==> src/rtl/block_render_pkg.sv <==
// Shared constants, types and helpers for the block renderer.
//   - Screen geometry: 20 x 15 blocks of 32 x 32 pixels.
//   - tile_id_t: tile identifier at the default 4-bit width.
//   - wr_state_e: states of the tile-map write handshake FSM.
//   - in_map(): true when a block index addresses a real map entry.
package block_render_pkg;

  localparam int unsigned BLOCKS_PER_ROW = 20;
  localparam int unsigned MAP_ROWS       = 15;
  localparam int unsigned MAP_BLOCKS     = BLOCKS_PER_ROW * MAP_ROWS;
  localparam int unsigned BLOCK_PX       = 32;
  localparam int unsigned INBLOCK_W      = $clog2(BLOCK_PX * BLOCK_PX);
  localparam int unsigned BLOCK_W        = 9;
  localparam int unsigned TILE_BITS_DEF  = 4;

  typedef logic [TILE_BITS_DEF-1:0] tile_id_t;

  typedef enum logic [1:0] {
    IDLE = 2'd0,
    HOLD = 2'd1,
    ACK  = 2'd2
  } wr_state_e;

  function automatic logic in_map(input logic [BLOCK_W-1:0] blk);
    return blk < BLOCK_W'(MAP_BLOCKS);
  endfunction

endpackage

==> src/rtl/block_renderer_tile_map_ram.sv <==
// tile_map_ram: 300-entry tile-ID store, one entry per screen block.
// Ports:
//   clk        rising-edge clock
//   rd_en_i    read strobe; rd_tile_o updates on the next edge
//   rd_addr_i  block index to read (caller keeps it < 300 when enabled)
//   rd_tile_o  registered read data
//   wr_en_i    write strobe
//   wr_addr_i  block index to write (caller keeps it < 300 when enabled)
//   wr_tile_i  tile ID to store
// Contents are not reset.
module tile_map_ram
  import block_render_pkg::*;
#(
  parameter int TILE_BITS = 4
) (
  input  logic                 clk,
  input  logic                 rd_en_i,
  input  logic [BLOCK_W-1:0]   rd_addr_i,
  output logic [TILE_BITS-1:0] rd_tile_o,
  input  logic                 wr_en_i,
  input  logic [BLOCK_W-1:0]   wr_addr_i,
  input  logic [TILE_BITS-1:0] wr_tile_i
);

  logic [TILE_BITS-1:0] mem [MAP_BLOCKS];
  logic [TILE_BITS-1:0] rd_tile_q;

  always_ff @(posedge clk) begin
    if (rd_en_i) rd_tile_q <= mem[rd_addr_i];
    if (wr_en_i) mem[wr_addr_i] <= wr_tile_i;
  end

  assign rd_tile_o = rd_tile_q;

endmodule

==> src/rtl/block_renderer.sv <==
// block_renderer: turns (block_coord, inblock_coord) into a pixel colour via
// a tile map and an external synchronous tile-pixel ROM, and accepts tile-map
// updates over a 4-phase req/ack port that commits only during blanking.
// Ports:
//   clk, rst_n                 clock, asynchronous active-low reset
//   block_coord, inblock_coord pixel coordinates, qualified by pix_valid_in
//   pix_valid_in, vblank       active-pixel qualifier, vertical blank flag
//   rom_addr / rom_data        {tile_id, offset} to ROM, data one cycle later
//   pix_out, pix_valid_out     pixel colour, 2 edges after coord sampling
//   wr_req, wr_addr, wr_tile   tile-map write request (level, held to ack)
//   wr_ack                     write acknowledge (level)
// Build option: BLOCK_RENDERER_VSYNC_COMMIT_EN restricts map commits to
// vertical blanking so the map only changes between frames.
module block_renderer
  import block_render_pkg::*;
#(
  parameter int                  TILE_BITS     = 4,
  parameter int                  PIX_BITS      = 8,
  parameter logic [PIX_BITS-1:0] BORDER_COLOUR = '0
) (
  input  logic                          clk,
  input  logic                          rst_n,
  input  logic [BLOCK_W-1:0]            block_coord,
  input  logic [INBLOCK_W-1:0]          inblock_coord,
  input  logic                          pix_valid_in,
  input  logic                          vblank,
  output logic [TILE_BITS+INBLOCK_W-1:0] rom_addr,
  input  logic [PIX_BITS-1:0]           rom_data,
  output logic [PIX_BITS-1:0]           pix_out,
  output logic                          pix_valid_out,
  input  logic                          wr_req,
  input  logic [BLOCK_W-1:0]            wr_addr,
  input  logic [TILE_BITS-1:0]          wr_tile,
  output logic                          wr_ack
);

  logic                 blk_in_map;
  logic                 rd_en;
  logic [TILE_BITS-1:0] tile_rd;
  logic [TILE_BITS-1:0] tile_field;

  logic                 vld_p0, oor_p0;
  logic [INBLOCK_W-1:0] ib_p0;
  logic                 vld_p1, oor_p1;
  logic [PIX_BITS-1:0]  pix_q;
  logic                 pix_vld_q;

  wr_state_e            state_q;
  logic [BLOCK_W-1:0]   pend_addr_q;
  logic [TILE_BITS-1:0] pend_tile_q;
  logic                 wr_ack_q;
  logic                 commit_win;
  logic                 map_we;

  assign blk_in_map = in_map(block_coord);
  // Reads only for valid in-range pixels, so a read never shares a cycle with
  // a commit (commits need pix_valid_in low).
  assign rd_en = pix_valid_in && blk_in_map;

  tile_map_ram #(.TILE_BITS(TILE_BITS)) u_map (
    .clk       (clk),
    .rd_en_i   (rd_en),
    .rd_addr_i (block_coord),
    .rd_tile_o (tile_rd),
    .wr_en_i   (map_we),
    .wr_addr_i (pend_addr_q),
    .wr_tile_i (pend_tile_q)
  );

  // ---- S1: map read issued, coords and flags registered ----
  always_ff @(posedge clk or negedge rst_n) begin
    if (!rst_n) begin
      vld_p0 <= 1'b0;
      oor_p0 <= 1'b0;
      ib_p0  <= '0;
    end else begin
      vld_p0 <= pix_valid_in;
      oor_p0 <= !blk_in_map;
      ib_p0  <= inblock_coord;
    end
  end

  // The RAM output is only meaningful after an in-range valid read; zeroing
  // the tile field otherwise keeps rom_addr defined out of reset and for the
  // border region.
  assign tile_field = (vld_p0 && !oor_p0) ? tile_rd : '0;
  assign rom_addr   = {tile_field, ib_p0};

  // ---- S2: ROM registers its data; flags follow ----
  always_ff @(posedge clk or negedge rst_n) begin
    if (!rst_n) begin
      vld_p1 <= 1'b0;
      oor_p1 <= 1'b0;
    end else begin
      vld_p1 <= vld_p0;
      oor_p1 <= oor_p0;
    end
  end

  // ---- S3: colour select ----
  always_ff @(posedge clk or negedge rst_n) begin
    if (!rst_n) begin
      pix_q     <= '0;
      pix_vld_q <= 1'b0;
    end else begin
      pix_vld_q <= vld_p1;
      if (!vld_p1)     pix_q <= '0;
      else if (oor_p1) pix_q <= BORDER_COLOUR;
      else             pix_q <= rom_data;
    end
  end

  assign pix_out       = pix_q;
  assign pix_valid_out = pix_vld_q;

`ifdef BLOCK_RENDERER_VSYNC_COMMIT_EN
  assign commit_win = vblank && !pix_valid_in;
`else
  assign commit_win = !pix_valid_in;
  logic unused_vblank;
  assign unused_vblank = vblank;
`endif

  // Out-of-range targets run the full handshake but never touch the map.
  assign map_we = (state_q == HOLD) && commit_win && in_map(pend_addr_q);

  always_ff @(posedge clk or negedge rst_n) begin
    if (!rst_n) begin
      state_q     <= IDLE;
      wr_ack_q    <= 1'b0;
      pend_addr_q <= '0;
      pend_tile_q <= '0;
    end else begin
      case (state_q)
        IDLE: if (wr_req) begin
          pend_addr_q <= wr_addr;
          pend_tile_q <= wr_tile;
          state_q     <= HOLD;
        end
        HOLD: if (commit_win) begin
          state_q  <= ACK;
          wr_ack_q <= 1'b1;
        end
        ACK: if (!wr_req) begin
          state_q  <= IDLE;
          wr_ack_q <= 1'b0;
        end
        default: begin
          state_q  <= IDLE;
          wr_ack_q <= 1'b0;
        end
      endcase
    end
  end

  assign wr_ack = wr_ack_q;

endmodule

==> config.mk <==
export PLATFORM = ihp-sg13g2
export DESIGN_NAME = block_renderer
export DESIGN_NICKNAME = d
export VERILOG_FILES = /design/src/rtl/block_render_pkg.sv /design/src/rtl/block_renderer_tile_map_ram.sv /design/src/rtl/block_renderer.sv
export SDC_FILE = /design/constraint.sdc
export NUM_CORES = 1
export LEC_CHECK = 0
export ABC_AREA = 1
export BUFFER_PORTS_ARGS = -buffer_cell sg13g2_buf_4
export CAP_MARGIN = 10
export CORE_ASPECT_RATIO = 0.9
export CORE_UTILIZATION = 44
export DETAILED_ROUTE_END_ITERATION = 16
export PLACE_DENSITY_LB_ADDON = 0.08
export SYNTH_ARGS = -nofsm -noshare
export SYNTH_HDL_FRONTEND = slang
export SYNTH_SLANG_ARGS = --single-unit
==> constraint.sdc <==
create_clock -name clk -period 1.6 [get_ports clk]
set_clock_uncertainty 0.2 [all_clocks]
set_input_delay 0.16 -clock clk [delete_from_list [all_inputs] [get_ports clk]]
set_output_delay 0.16 -clock clk [all_outputs]
set_load 0.1 [all_outputs]
# Word-level counts from Yosys, hierarchy flattened

Memory sizes are Yosys's and may differ from the RTL's. A register that Yosys moved wholly into a read port is not among the register bits.
Index checks and enable logic that the tools add are counted.

Register bits: 39
Memory bits (writable): 1,200
Output and inout bits: 24
Logic and storage cells: 43
Memories kept: 1

Memories:

| memory    | words | bits a word | read ports | clocked after memory_dff | write ports | line                              | source |
|---|---|---|---|---|---|---|---|
| u_map.mem | 300   | 4           | 1          | 1                        | 1           | block_renderer_tile_map_ram.sv:25 | `logic [TILE_BITS-1:0] mem [MAP_BLOCKS];` |

Order comparisons: 2
Equal/unequal tests: 5
Muxes and demuxes: 12
Bitwise logic cells: 1
Reductions and logical operators: 11

Operator list:

| kind                                                 | number |
|---|---|
| < comparator 9 bit (second input constant)           | 2 |
| 2-to-1 mux 8 bit                                     | 2 |
| 2-to-1 mux 2 bit                                     | 3 |
| != test 2 bit (second input constant)                | 3 |
| case mux 2 bit (3 select lines)                      | 1 |
| AND reduction 3 bit                                  | 2 |
| logical AND 1 bit                                    | 4 |
| 2-to-1 mux 1 bit                                     | 4 |
| 2-to-1 mux 4 bit                                     | 1 |
| logical NOT 1 bit                                    | 3 |
| case mux 1 bit (3 select lines)                      | 1 |
| equality test 2 x 1 -> 1 bit (second input constant) | 1 |
| equality test 2 bit (second input constant)          | 1 |
| logical NOT 2 bit                                    | 1 |
| AND reduction 2 bit                                  | 1 |
| NOT 1 bit                                            | 1 |

# Logic depth before layout (Yosys ltp)

Gate-level depths: netlist (run 1).

Depth in word-level cells: 5
Depth in mapped cells: 18
Gate-level depth less buffers: 15

# Modules after synthesis

From an unflattened synthesis (run 1), not the netlist that was laid out.

Cells, all modules: 7,355
Area total of the unflattened synthesis: 115,751.0 µm²

Modules (own cells, without submodules):

| module         | times used | cells an instance | area each (µm²) | seq. area each (µm²) |
|---|---|---|---|---|
| tile_map_ram   | 1          | 7,229             | 113,140.0       | 58,982.5 |
| block_renderer | 1          | 126               | 2,610.9         | 1,910.6 |

# Worst setup path after synthesis (run 1)

No wires, ideal clock.

Path kind: reg-to-reg
Start point: reg pend_addr_q[3]
End point: mem u_map.mem[272][0]
Data arrival time: 1,248 ps
Data required time: 1,272 ps
Path slack: 24 ps
Stages on the path, launching flop included: 14
Cells stage by stage: dfrbpq_1 buf_16 nand2_2 inv_4 o21ai_1 a21oi_2 nand3b_1 nor2_2 and2_1 buf_8 buf_16 nand2_2 buf_8 o21ai_1

Cells in the longest elaborated chain, start to end: 4

RTL lines:

| item                                   | line                              | source |
|---|---|---|
| start, declared                        | block_renderer.sv:49              | `logic [BLOCK_W-1:0] pend_addr_q;` |
| start signal, assigned                 | block_renderer.sv:136             | `pend_addr_q <= wr_addr;` |
| < comparator 9 bit                     | block_render_pkg.sv:25            | `return blk < BLOCK_W'(MAP_BLOCKS);` |
| logical AND 1 bit                      | block_renderer.sv:125             | `assign map_we = (state_q == HOLD) && commit_win && in_map(pend_addr_q);` |
| 2-to-1 mux 1 bit                       | block_renderer_tile_map_ram.sv:30 | `if (wr_en_i) mem[wr_addr_i] <= wr_tile_i;` |
| 2-to-1 mux 1 bit (not written as such) | block_renderer_tile_map_ram.sv:30 |  |
| end, declared                          | block_renderer_tile_map_ram.sv:25 |  |

Several ways; a longest one is shown, not always the timed one.

# Worst setup path after layout (run 1)

Start point: reg pend_addr_q[2]
End point: mem u_map.mem[281][3]

The elaborated chain is that of the path after synthesis.

==> results of run 1 <==
timing repair:
| item | 4_1_cts | 5_1_grt |
|---|---|---|
| hold buffers | 77 | 0 |
| endpoints found under the setup margin | 1207 | 1215 |
| setup buffers | 80 | 90 |
| hold endpoints to repair | 81 | 0 |
| resized for setup | 168 | 248 |
| pin swaps | 25 | 94 |
cells in the mapped netlist (all sizes together):
library cell,number
buf,778
a21oi,357
nand4,9
a221oi,1
nor3,37
dfrbpq,1243
tiehi,1
nor2b,35
inv,275
a22oi,4
nand2b,432
nand3,652
o21ai,1426
mux2,4
and2,9
and3,14
nand2,1853
nand3b,15
nor2,167
a21o,10
logic make-up (layout without fill, tap and decap cells):
kind of cell	after synthesis	in the layout	share of synthesized area (%)
compound gates	1798	1798	14.0
buf+inv	1053	2436	11.2
flops	1243	1243	51.7
mux	4	4	0.0616
other cells	1	1204	0.00616
simple gates	3223	3223	23.0
metal layers:
layer   global-route usage [%]  vias up
Metal4                  0.0401        3
Metal5                       0        -
Metal3                    20.4      935
Metal2                    25.9    25527
Metal1                       -    28914
final cells by class:
cell class / count / area (sq um)
fill: 14618 / 116000
timing repair buffer: 1951 / 24500
clock buffer: 210 / 9530
multi-input combinational: 5025 / 44500
inverter: 275 / 1550
sequential: 1243 / 60900
tie: 1204 / 8740
power breakdown:
group | internal [mW] | switching (mW)
Sequential | 43.5 | 0.428
Combinational | 4.93 | 8.63
Clock | 19.1 | 9.90
stage by stage:
step                utilization, %  cell area, sq um  hold WS, ns
floorplan                        -            126000     -0.00777
global placement              50.9            135000     -0.00431
detailed placement            50.9            135000     -0.00252
CTS                           55.6            148000       0.0217
global route                  56.3            150000       0.0493
finish                        56.3            150000       0.0456
final timing paths:
kind | from | to | slack, ns | cells past startpoint
min in group asynchronous | rst_n | state_q[0] | 0.58 | 4
hold / removal | oor_p0 | oor_p1 | 0.05 | 0
setup / recovery | pend_addr_q[2] | u_map.mem[281][3] | -0.31 | 16
setup reg to reg | pend_addr_q[2] | u_map.mem[281][3] | -0.31 | 16
hold reg to reg | oor_p0 | oor_p1 | 0.05 | 0
max in group asynchronous | rst_n | ib_p0[3] | 0.19 | 4
sequential cells by signal (all words and copies together) (netlist names):
| register | flops |
|---|---|
| pend_tile_q | 4 |
| pix_out | 8 |
| vld_p1 | 1 |
| oor_p1 | 1 |
| pend_addr_q | 9 |
| oor_p0 | 1 |
| u_map.mem | 1200 |
| vld_p0 | 1 |
| pix_valid_out | 1 |
| state_q | 2 |
| wr_ack | 1 |
| ib_p0 | 10 |
| u_map.rd_tile_o | 4 |
critical path, stage by stage (launching register included):
cell and delay (ns):
dfrbpq_1 0.18, nand2_2 0.06, inv_4 0.03, o21ai_1 0.12
a21oi_2 0.09, nand3b_1 0.12, buf_4 0.10, nor2_2 0.07
buf_8 0.12, buf_16 0.09, and2_2 0.11, buf_8 0.10
buf_1 0.08, nand2_2 0.12, buf_1 0.11, nand2_2 0.03
o21ai_1 0.04
==> flow_summary.yaml, run 1 <==
worst_setup_path:
  critPathKind: "reg -> reg"
  cp.arrival_ns: 2.02
  critPathCaptureType: "register"
  startpoint_type: "register"
  required_ns: 1.71
  cp_max_fo: 8
timing:
  setup_viol: 1209
  fin_crit_sh_pct: 119
  drv_fanout: 1
  fmax_ghz: 0.524
  fin_ws_ns: -0.310
  setup_tns_ns: -215.34
  slew_viol_final: 0
  tightestPinTransition_ns: 0.409
  min_period_ns: 1.91
  hold_viol_final: 0
  relSlewSlack_pct: 83.7
  rsz0062_at_grt: "yes"
drt:
  vias_per_cell: 5.59
  firstDrtPassIters: 5
  first_iter_violations: 2679
  ant_nets: 0
  metal2_length_um: 140000
  wl_per_cell_um: 28.2
  wl_metal3_um: 133000
  drc: 0
  metal4_length_um: 6550
  vias: 55379
  routed_wl_um: 279000
  highest_layer: "Metal5"
cts:
  worstSkewPairLatency_ns: 0.44
  htree_levels: 5
  cts_buffers: 205
  cts-root-buf: "buf_16"
  clock_path_buffers: 4
  cts_tree: "built"
  cts_num_sinks: 1243
  clkSlewWorstSetupHoldPaths_ns: 0.03
floorplanning:
  io_pins: 69
  taps: 0
  placementRows: 129
  core_region_area_sq_mm: 0.266
  die_y_um: 526
  start_util_pct: 44.3
  die_w_um: 580
  die_area_sq_mm: 0.305
logic_synthesis:
  yosys_warnings: 1
  synth_area_sq_mm: 0.118
  yosysUniqueCellTypes: 30
  syn_inst: 7322
  yosys.area.top_type: "dfrbpq_1"
  ys_ff_latch: 1243
  synth_top_area_share_pct: 51.7
  synth_area_per_cell_sq_um: 16.1
  ys_top_cells_by_area: "dfrbpq_1, o21ai_1, nand2_1"
  seq_area_frac_synth_pct: 51.7
finish:
  final_cell_mix: "o21ai_1, nand2_1, dfrbpq_1"
  drive_gt1_share_pct: 17.3
  instances_no_fill: 9908
  area_growth_syn_to_layout_pct: 27.1
  nets: 9950
  layout_commonest_cell: "o21ai_1"
  antennaDiodeCount: 0
grt:
  grt_pass1_wl_um: 411000
  grt-ovfl-total: 0
  grt_usage_pct: 11.5
  grt_max_degree: 17
  antenna_found_initial: 1
  grt_pass1_vias: 56230
place:
  dpl.cell_count: 9475
  numPortBuffers: 67
  dp.final_hpwl_um: 210000
  gp_congestion: 0.453
  place_ws_ns: -0.993
pwr:
  leakage_nw: 8220
  power_mw: 86.5
  power_density_mw_per_mm2: 578
  irDropWorstVdd_mv: 33.8
run_status:
  violations: "fanout limit, setup timing"
  status: "complete, but fails checks"
worst_hold_path:
  hp-class: "reg -> reg"
job:
  maxCapViolCount: 0
Power figures use the tool's default switching activity.
==> inputs of run 2 (changes only) <==
==> constraint.sdc (replaced) <==
create_clock -name clk -period 1.6 [get_ports clk]
set_clock_uncertainty 0.2 [all_clocks]
set_input_delay 0.32 -clock clk [delete_from_list [all_inputs] [get_ports clk]]
set_output_delay 0.32 -clock clk [all_outputs]
set_load 0.1 [all_outputs]
==> run 2 against run 1 <==
Against the previous run:
- the flow still finishes with violations (fanout limit, setup timing)
- fmax grew 0.11%
- sequential power is essentially flat
- routed wire length shrank 1.9%
- flip-flop and latch count is the same
- clock power is essentially flat
- non-clock buffer count shrank 324
- count of clock-buffer cells in the layout is the same
- power shrank 0.66%
- global-route usage shrank 0.20 points
- critical endpoint is now u_map.mem[60][0]
- largest cell class unchanged
==> flow_summary.yaml, run 2 (same netlist as run 1, synthesis figures left out) <==
cts:
  clkSlewWorstSetupHoldPaths_ns: 0.02
  cts_tree: "built"
  cts_num_sinks: 1243
  cts_buffers: 205
  worstSkewPairLatency_ns: 0.43
  htree_levels: 5
  clock_path_buffers: 4
  cts-root-buf: "buf_16"
worst_hold_path:
  min_path_cells: 0
  min_to: "pix_valid_out"
  hp-start: "vld_p1"
  hp-class: "reg -> reg"
grt:
  grt-ovfl-total: 0
  grt_max_degree: 17
  antenna_found_initial: 1
  grt_pass1_vias: 54569
  grt_usage_pct: 11.3
  grt_pass1_wl_um: 403000
timing:
  fin_crit_sh_pct: 119
  relSlewSlack_pct: 85.3
  min_period_ns: 1.91
  fin_ws_ns: -0.308
  setup_viol: 1204
  hold_ws_ns: 0.00389
  fmax_ghz: 0.524
  slew_viol_final: 0
  drv_fanout: 1
  rsz0062_at_grt: "yes"
  tightestPinTransition_ns: 0.368
  hold_viol_final: 0
floorplanning:
  die_area_sq_mm: 0.305
  start_util_pct: 44.3
  placementRows: 129
  taps: 0
  io_pins: 69
  die_y_um: 526
  die_w_um: 580
  core_region_area_sq_mm: 0.266
drt:
  drc: 0
  ant_nets: 0
  metal2_length_um: 137000
  first_iter_violations: 2539
  wl_metal3_um: 130000
  metal4_length_um: 6410
  vias_per_cell: 5.64
  firstDrtPassIters: 6
  wl_per_cell_um: 28.6
  routed_wl_um: 274000
  vias: 54049
worst_setup_path:
  r2r-start: "pend_addr_q[3]"
  cp_max_fo: 8
  reg2reg_depth: 17
  ff2ff_setup_slack_ns: -0.27
  critPathCaptureType: "register"
  worstReg2RegEnd: "u_map.mem[60][0]"
  startpoint_type: "input pin"
  required_ns: 1.71
  cp.arrival_ns: 2.01
  critPathKind: "in -> reg"
finish:
  top_register: "u_map.mem"
  largest_reg_flops: 1200
  instances_no_fill: 9585
  nets: 9626
  drive_gt1_share_pct: 16.8
  layout_commonest_cell: "o21ai_1"
  final_cell_mix: "o21ai_1, nand2_1, dfrbpq_1"
  nFillCells: 14753
  area_growth_syn_to_layout_pct: 24.4
  postLayoutCoreUtil_pct: 55.1
  reg_top3: "u_map.mem (1200), ib_p0 (10), pend_addr_q (9)"
place:
  numPortBuffers: 67
  dp.final_hpwl_um: 207000
  dpl.cell_count: 9233
  gp_congestion: 0.454
pwr:
  irDropWorstVdd_mv: 24.7
  power_density_mw_per_mm2: 587
  leakage_nw: 8380
run_status:
  status: "complete, but fails checks"
  violations: "fanout limit, setup timing"
job:
  maxCapViolCount: 0
[run 2: critical path, stage by stage]
cell,delay (ns)
buf_4,0.05
dlygate4sd3_1,0.40
nor3_2,0.12
nand3b_1,0.14
buf_4,0.11
nor2_2,0.09
buf_16,0.11
buf_1,0.09
buf_8,0.07
nand2_2,0.05
buf_4,0.11
buf_1,0.08
nor2b_2,0.06
buf_8,0.09
nand2_1,0.05
o21ai_1,0.04
[run 2: repair_timing]
item                       4_1_cts  5_1_grt
gates resized for setup        196      115
setup endpoints to repair     1202     1211
hold buffers                    44        0
cloned                           0        0
setup buffers                   67       34
hold endpoints to repair        55        0
pin swaps                       64       35
[run 2: worst max-delay path by stage]
stage / from / slack (ns) / to / cells past startpoint
after floorplan: vld_p0 / -0.08 / rom_addr[10] / 2
after global placement: block_coord[0] / -0.84 / u_map.rd_tile_o[0] / 20
after detailed placement: block_coord[0] / -0.95 / u_map.rd_tile_o[2] / 20
after CTS: pend_addr_q[2] / -0.28 / u_map.mem[151][1] / 12
after global routing: pend_addr_q[2] / -0.40 / u_map.mem[60][0] / 17
final: pix_valid_in / -0.31 / u_map.mem[60][0] / 16
[run 2: area by class of cell]
cell class	instances	area [sq um]	share of cell area [%]
diodes	1	5.44	0.00372
repair buffers	1627	21600	14.7
tie cells	1204	8740	5.97
clock buffers	210	9530	6.50
multi-input cells	5025	44200	30.2
flip-flops and latches	1243	60900	41.6
inverters	275	1580	1.08
[run 2: metrics by stage]
stage	setup TNS [ns]	setup WS [ns]	total power, mW	instance area [sq um]
floorplan	-0.379	-0.0773	50.0	127000
global placement	-326.07	-0.837	56.9	133000
detailed placement	-337.52	-0.953	56.9	133000
CTS	-208.17	-0.280	86.2	145000
global route	-349.12	-0.397	88.6	146000
finish	-200.52	-0.308	86.0	146000
[run 2: power by group]
group / switching (mW) / internal, mW
Combinational: 8.51 / 4.46
Sequential: 0.401 / 43.5
Clock: 9.95 / 19.1
[run 2: per-layer routing]
| metal | share of wire, % | GRT usage [%] | vias to the layer above |
|---|---|---|---|
| Metal5 | 0.031 | 0 | - |
| Metal4 | 2.3 | 0.115 | 10 |
| Metal3 | 47 | 19.9 | 902 |
| Metal2 | 50 | 25.5 | 24867 |
| Metal1 | - | - | 28270 |
==> inputs of run 3 (changes only) <==
Settings changed: PLACE_DENSITY set to 0.64, PLACE_DENSITY_LB_ADDON 0.08 to unset.
==> run 3 against run 2 <==
Against the previous run:
- the flow still finishes with violations (fanout limit, setup timing)
- register-to-register slack gained 0.06 ns
- clock power barely moved
- sequential power is essentially flat
- final cell count increased by 1.2%
- via count is 2.8% higher
- count of clock-buffer cells in the layout stayed put
- critical path type unchanged
- largest power group unchanged
==> flow_summary.yaml, run 3 (same netlist as run 1, synthesis figures left out) <==
pwr:
  intPower_mw: 67.2
  leakage_nw: 8400
  power_density_mw_per_mm2: 582
  p_clk_share_pct: 33.6
  p_sw_mw: 18.6
  power_mw: 85.9
  seqPwrFrac_pct: 51.1
  p_comb_share_pct: 15.2
  irDropWorstVdd_mv: 48.9
  swShare_pct: 21.7
worst_setup_path:
  reg2reg_depth: 15
  r2r-start: "pend_addr_q[3]"
  endpoint: "u_map.mem[55][2]"
  cp_max_fo: 8
  cp.depth: 15
  crit_buf_inv: 8
  required_ns: 1.72
  path_cells: "buf_4 > dlygate4sd3_1 > nor3_1 > buf_1 > nand3b_1 > nor2_2 > buf_8 > buf_2 > nand2_2 > buf_8 > buf_1 > nor2b_2 > buf_8 > nor2_1 > a21oi_2"
  slowest_delay_ns: 0.38
  startpoint_type: "input pin"
  worstReg2RegEnd: "u_map.mem[55][2]"
  crit_family: "buffers and inverters"
  critPathKind: "in -> reg"
  cp.arrival_ns: 2.02
  cp-startpoint: "pix_valid_in"
  ff2ff_setup_slack_ns: -0.21
  cp_slowest_cell: "dlygate4sd3_1"
  path_common_cell: "buf_8"
  critPathCaptureType: "register"
drt:
  drc: 0
  first_iter_violations: 3032
  routed_wl_um: 270000
  vias: 55589
  wl_metal3_um: 128000
  metal2_length_um: 133000
  firstDrtPassIters: 5
  vias_per_cell: 5.73
  wl_per_cell_um: 27.9
  metal4_length_um: 9660
  ant_nets: 0
grt:
  grt_pass1_vias: 55779
  grt_pass1_wl_um: 403000
  antenna_found_initial: 0
  grt_max_degree: 17
  grt_usage_pct: 11.1
  grt-ovfl-total: 0
finish:
  largest_reg_flops: 1200
  instances_no_fill: 9701
  layout_commonest_cell: "o21ai_1"
  multi_input_area_sq_mm: 0.0443
  reg_top3: "u_map.mem (1200), ib_p0 (10), pend_addr_q (9)"
  drive_gt1_share_pct: 16.7
  final_cell_area_sq_mm: 0.147
  nFillCells: 14371
  antennaDiodeCount: 0
  area_growth_syn_to_layout_pct: 25.3
  nets: 9743
  postLayoutCoreUtil_pct: 55.5
  final_cell_mix: "o21ai_1, nand2_1, dfrbpq_1"
  top_register: "u_map.mem"
  seq_area_sq_mm: 0.0609
timing:
  hold_ws_ns: 0.00966
  fin_ws_ns: -0.306
  tightestPinTransition_ns: 0.420
  relSlewSlack_pct: 83.2
  fin_crit_sh_pct: 119
  hold_viol_final: 0
  setup_viol: 1204
  setup_tns_ns: -216.89
  drv_fanout: 1
  fmax_ghz: 0.525
  slew_viol_final: 0
  min_period_ns: 1.91
  rsz0062_at_grt: "yes"
place:
  place_ws_ns: -1.06
  placed_area_sq_mm: 0.133
  gp_congestion: 0.487
  dpl.cell_count: 9316
  numPortBuffers: 67
  dp.final_hpwl_um: 202000
floorplanning:
  io_pins: 69
  taps: 0
  die_y_um: 526
  placementRows: 129
  die_area_sq_mm: 0.305
  die_w_um: 580
  core_region_area_sq_mm: 0.266
  start_util_pct: 44.3
worst_hold_path:
  hp-class: "reg -> reg"
  hp-start: "vld_p0"
cts:
  cts_num_sinks: 1243
  cts_buffers: 205
  htree_levels: 5
  cts-root-buf: "buf_16"
  worstSkewPairLatency_ns: 0.44
  clkSlewWorstSetupHoldPaths_ns: 0.02
  cts_tree: "built"
  clock_path_buffers: 4
run_status:
  violations: "fanout limit, setup timing"
  status: "complete, but fails checks"
job:
  maxCapViolCount: 0
[run 3: cell types whose count changed in the layout (fill, tap and decap cells not counted), sizes merged]
| cell | before | now |
|---|---|---|
| buf | 1793 | 1906 |
| dlygate4sd3 | 44 | 48 |
| antennanp | 1 | 0 |
[run 3: worst min-delay path by stage]
stage	end	slack, ns	cells after the start
finish	vld_p1	0.01	0
global route	vld_p1	0.02	0
CTS	vld_p1	0.01	0
detailed placement	pix_valid_out	0.003	0
global placement	vld_p1	-0.003	0
floorplan	vld_p1	-0.007	0
[run 3: metal layers]
layer	up-vias	share of wire [%]	global-route usage, %
Metal2	25699	49	25.4
Metal3	1384	47	19.3
Metal5	-	0.018	0
Metal1	28496	-	-
Metal4	10	3.6	0.199
[run 3: what timing repair did]
action,CTS,global route
hold endpoints to repair,62,0
gates cloned,0,0
hold buffers,48,0
pin swaps,98,60
setup buffers,86,51
resized for setup,295,110
setup endpoints to repair,1206,1209
[run 3: area by class of cell]
| type | instances | share of cell area [%] |
|---|---|---|
| tie | 1204 | 5.92 |
| inverter | 275 | 1.10 |
| multi-input combinational | 5025 | 30.0 |
| sequential | 1243 | 41.3 |
| timing repair buffer | 1744 | 15.2 |
| clock buffer | 210 | 6.46 |
[run 3: power groups by stage]
| stage | sequential (mW) | clock [mW] | combinational [mW] |
|---|---|---|---|
| 2_1_floorplan | 44.2 | 0 | 5.83 |
| 3_3_place_gp | 44.2 | 0 | 12.5 |
| 3_5_place_dp | 44.2 | 0 | 12.6 |
| 4_1_cts | 43.9 | 29.0 | 12.9 |
| 5_1_grt | 44.0 | 30.1 | 14.2 |
| 6_report | 43.9 | 28.9 | 13.1 |
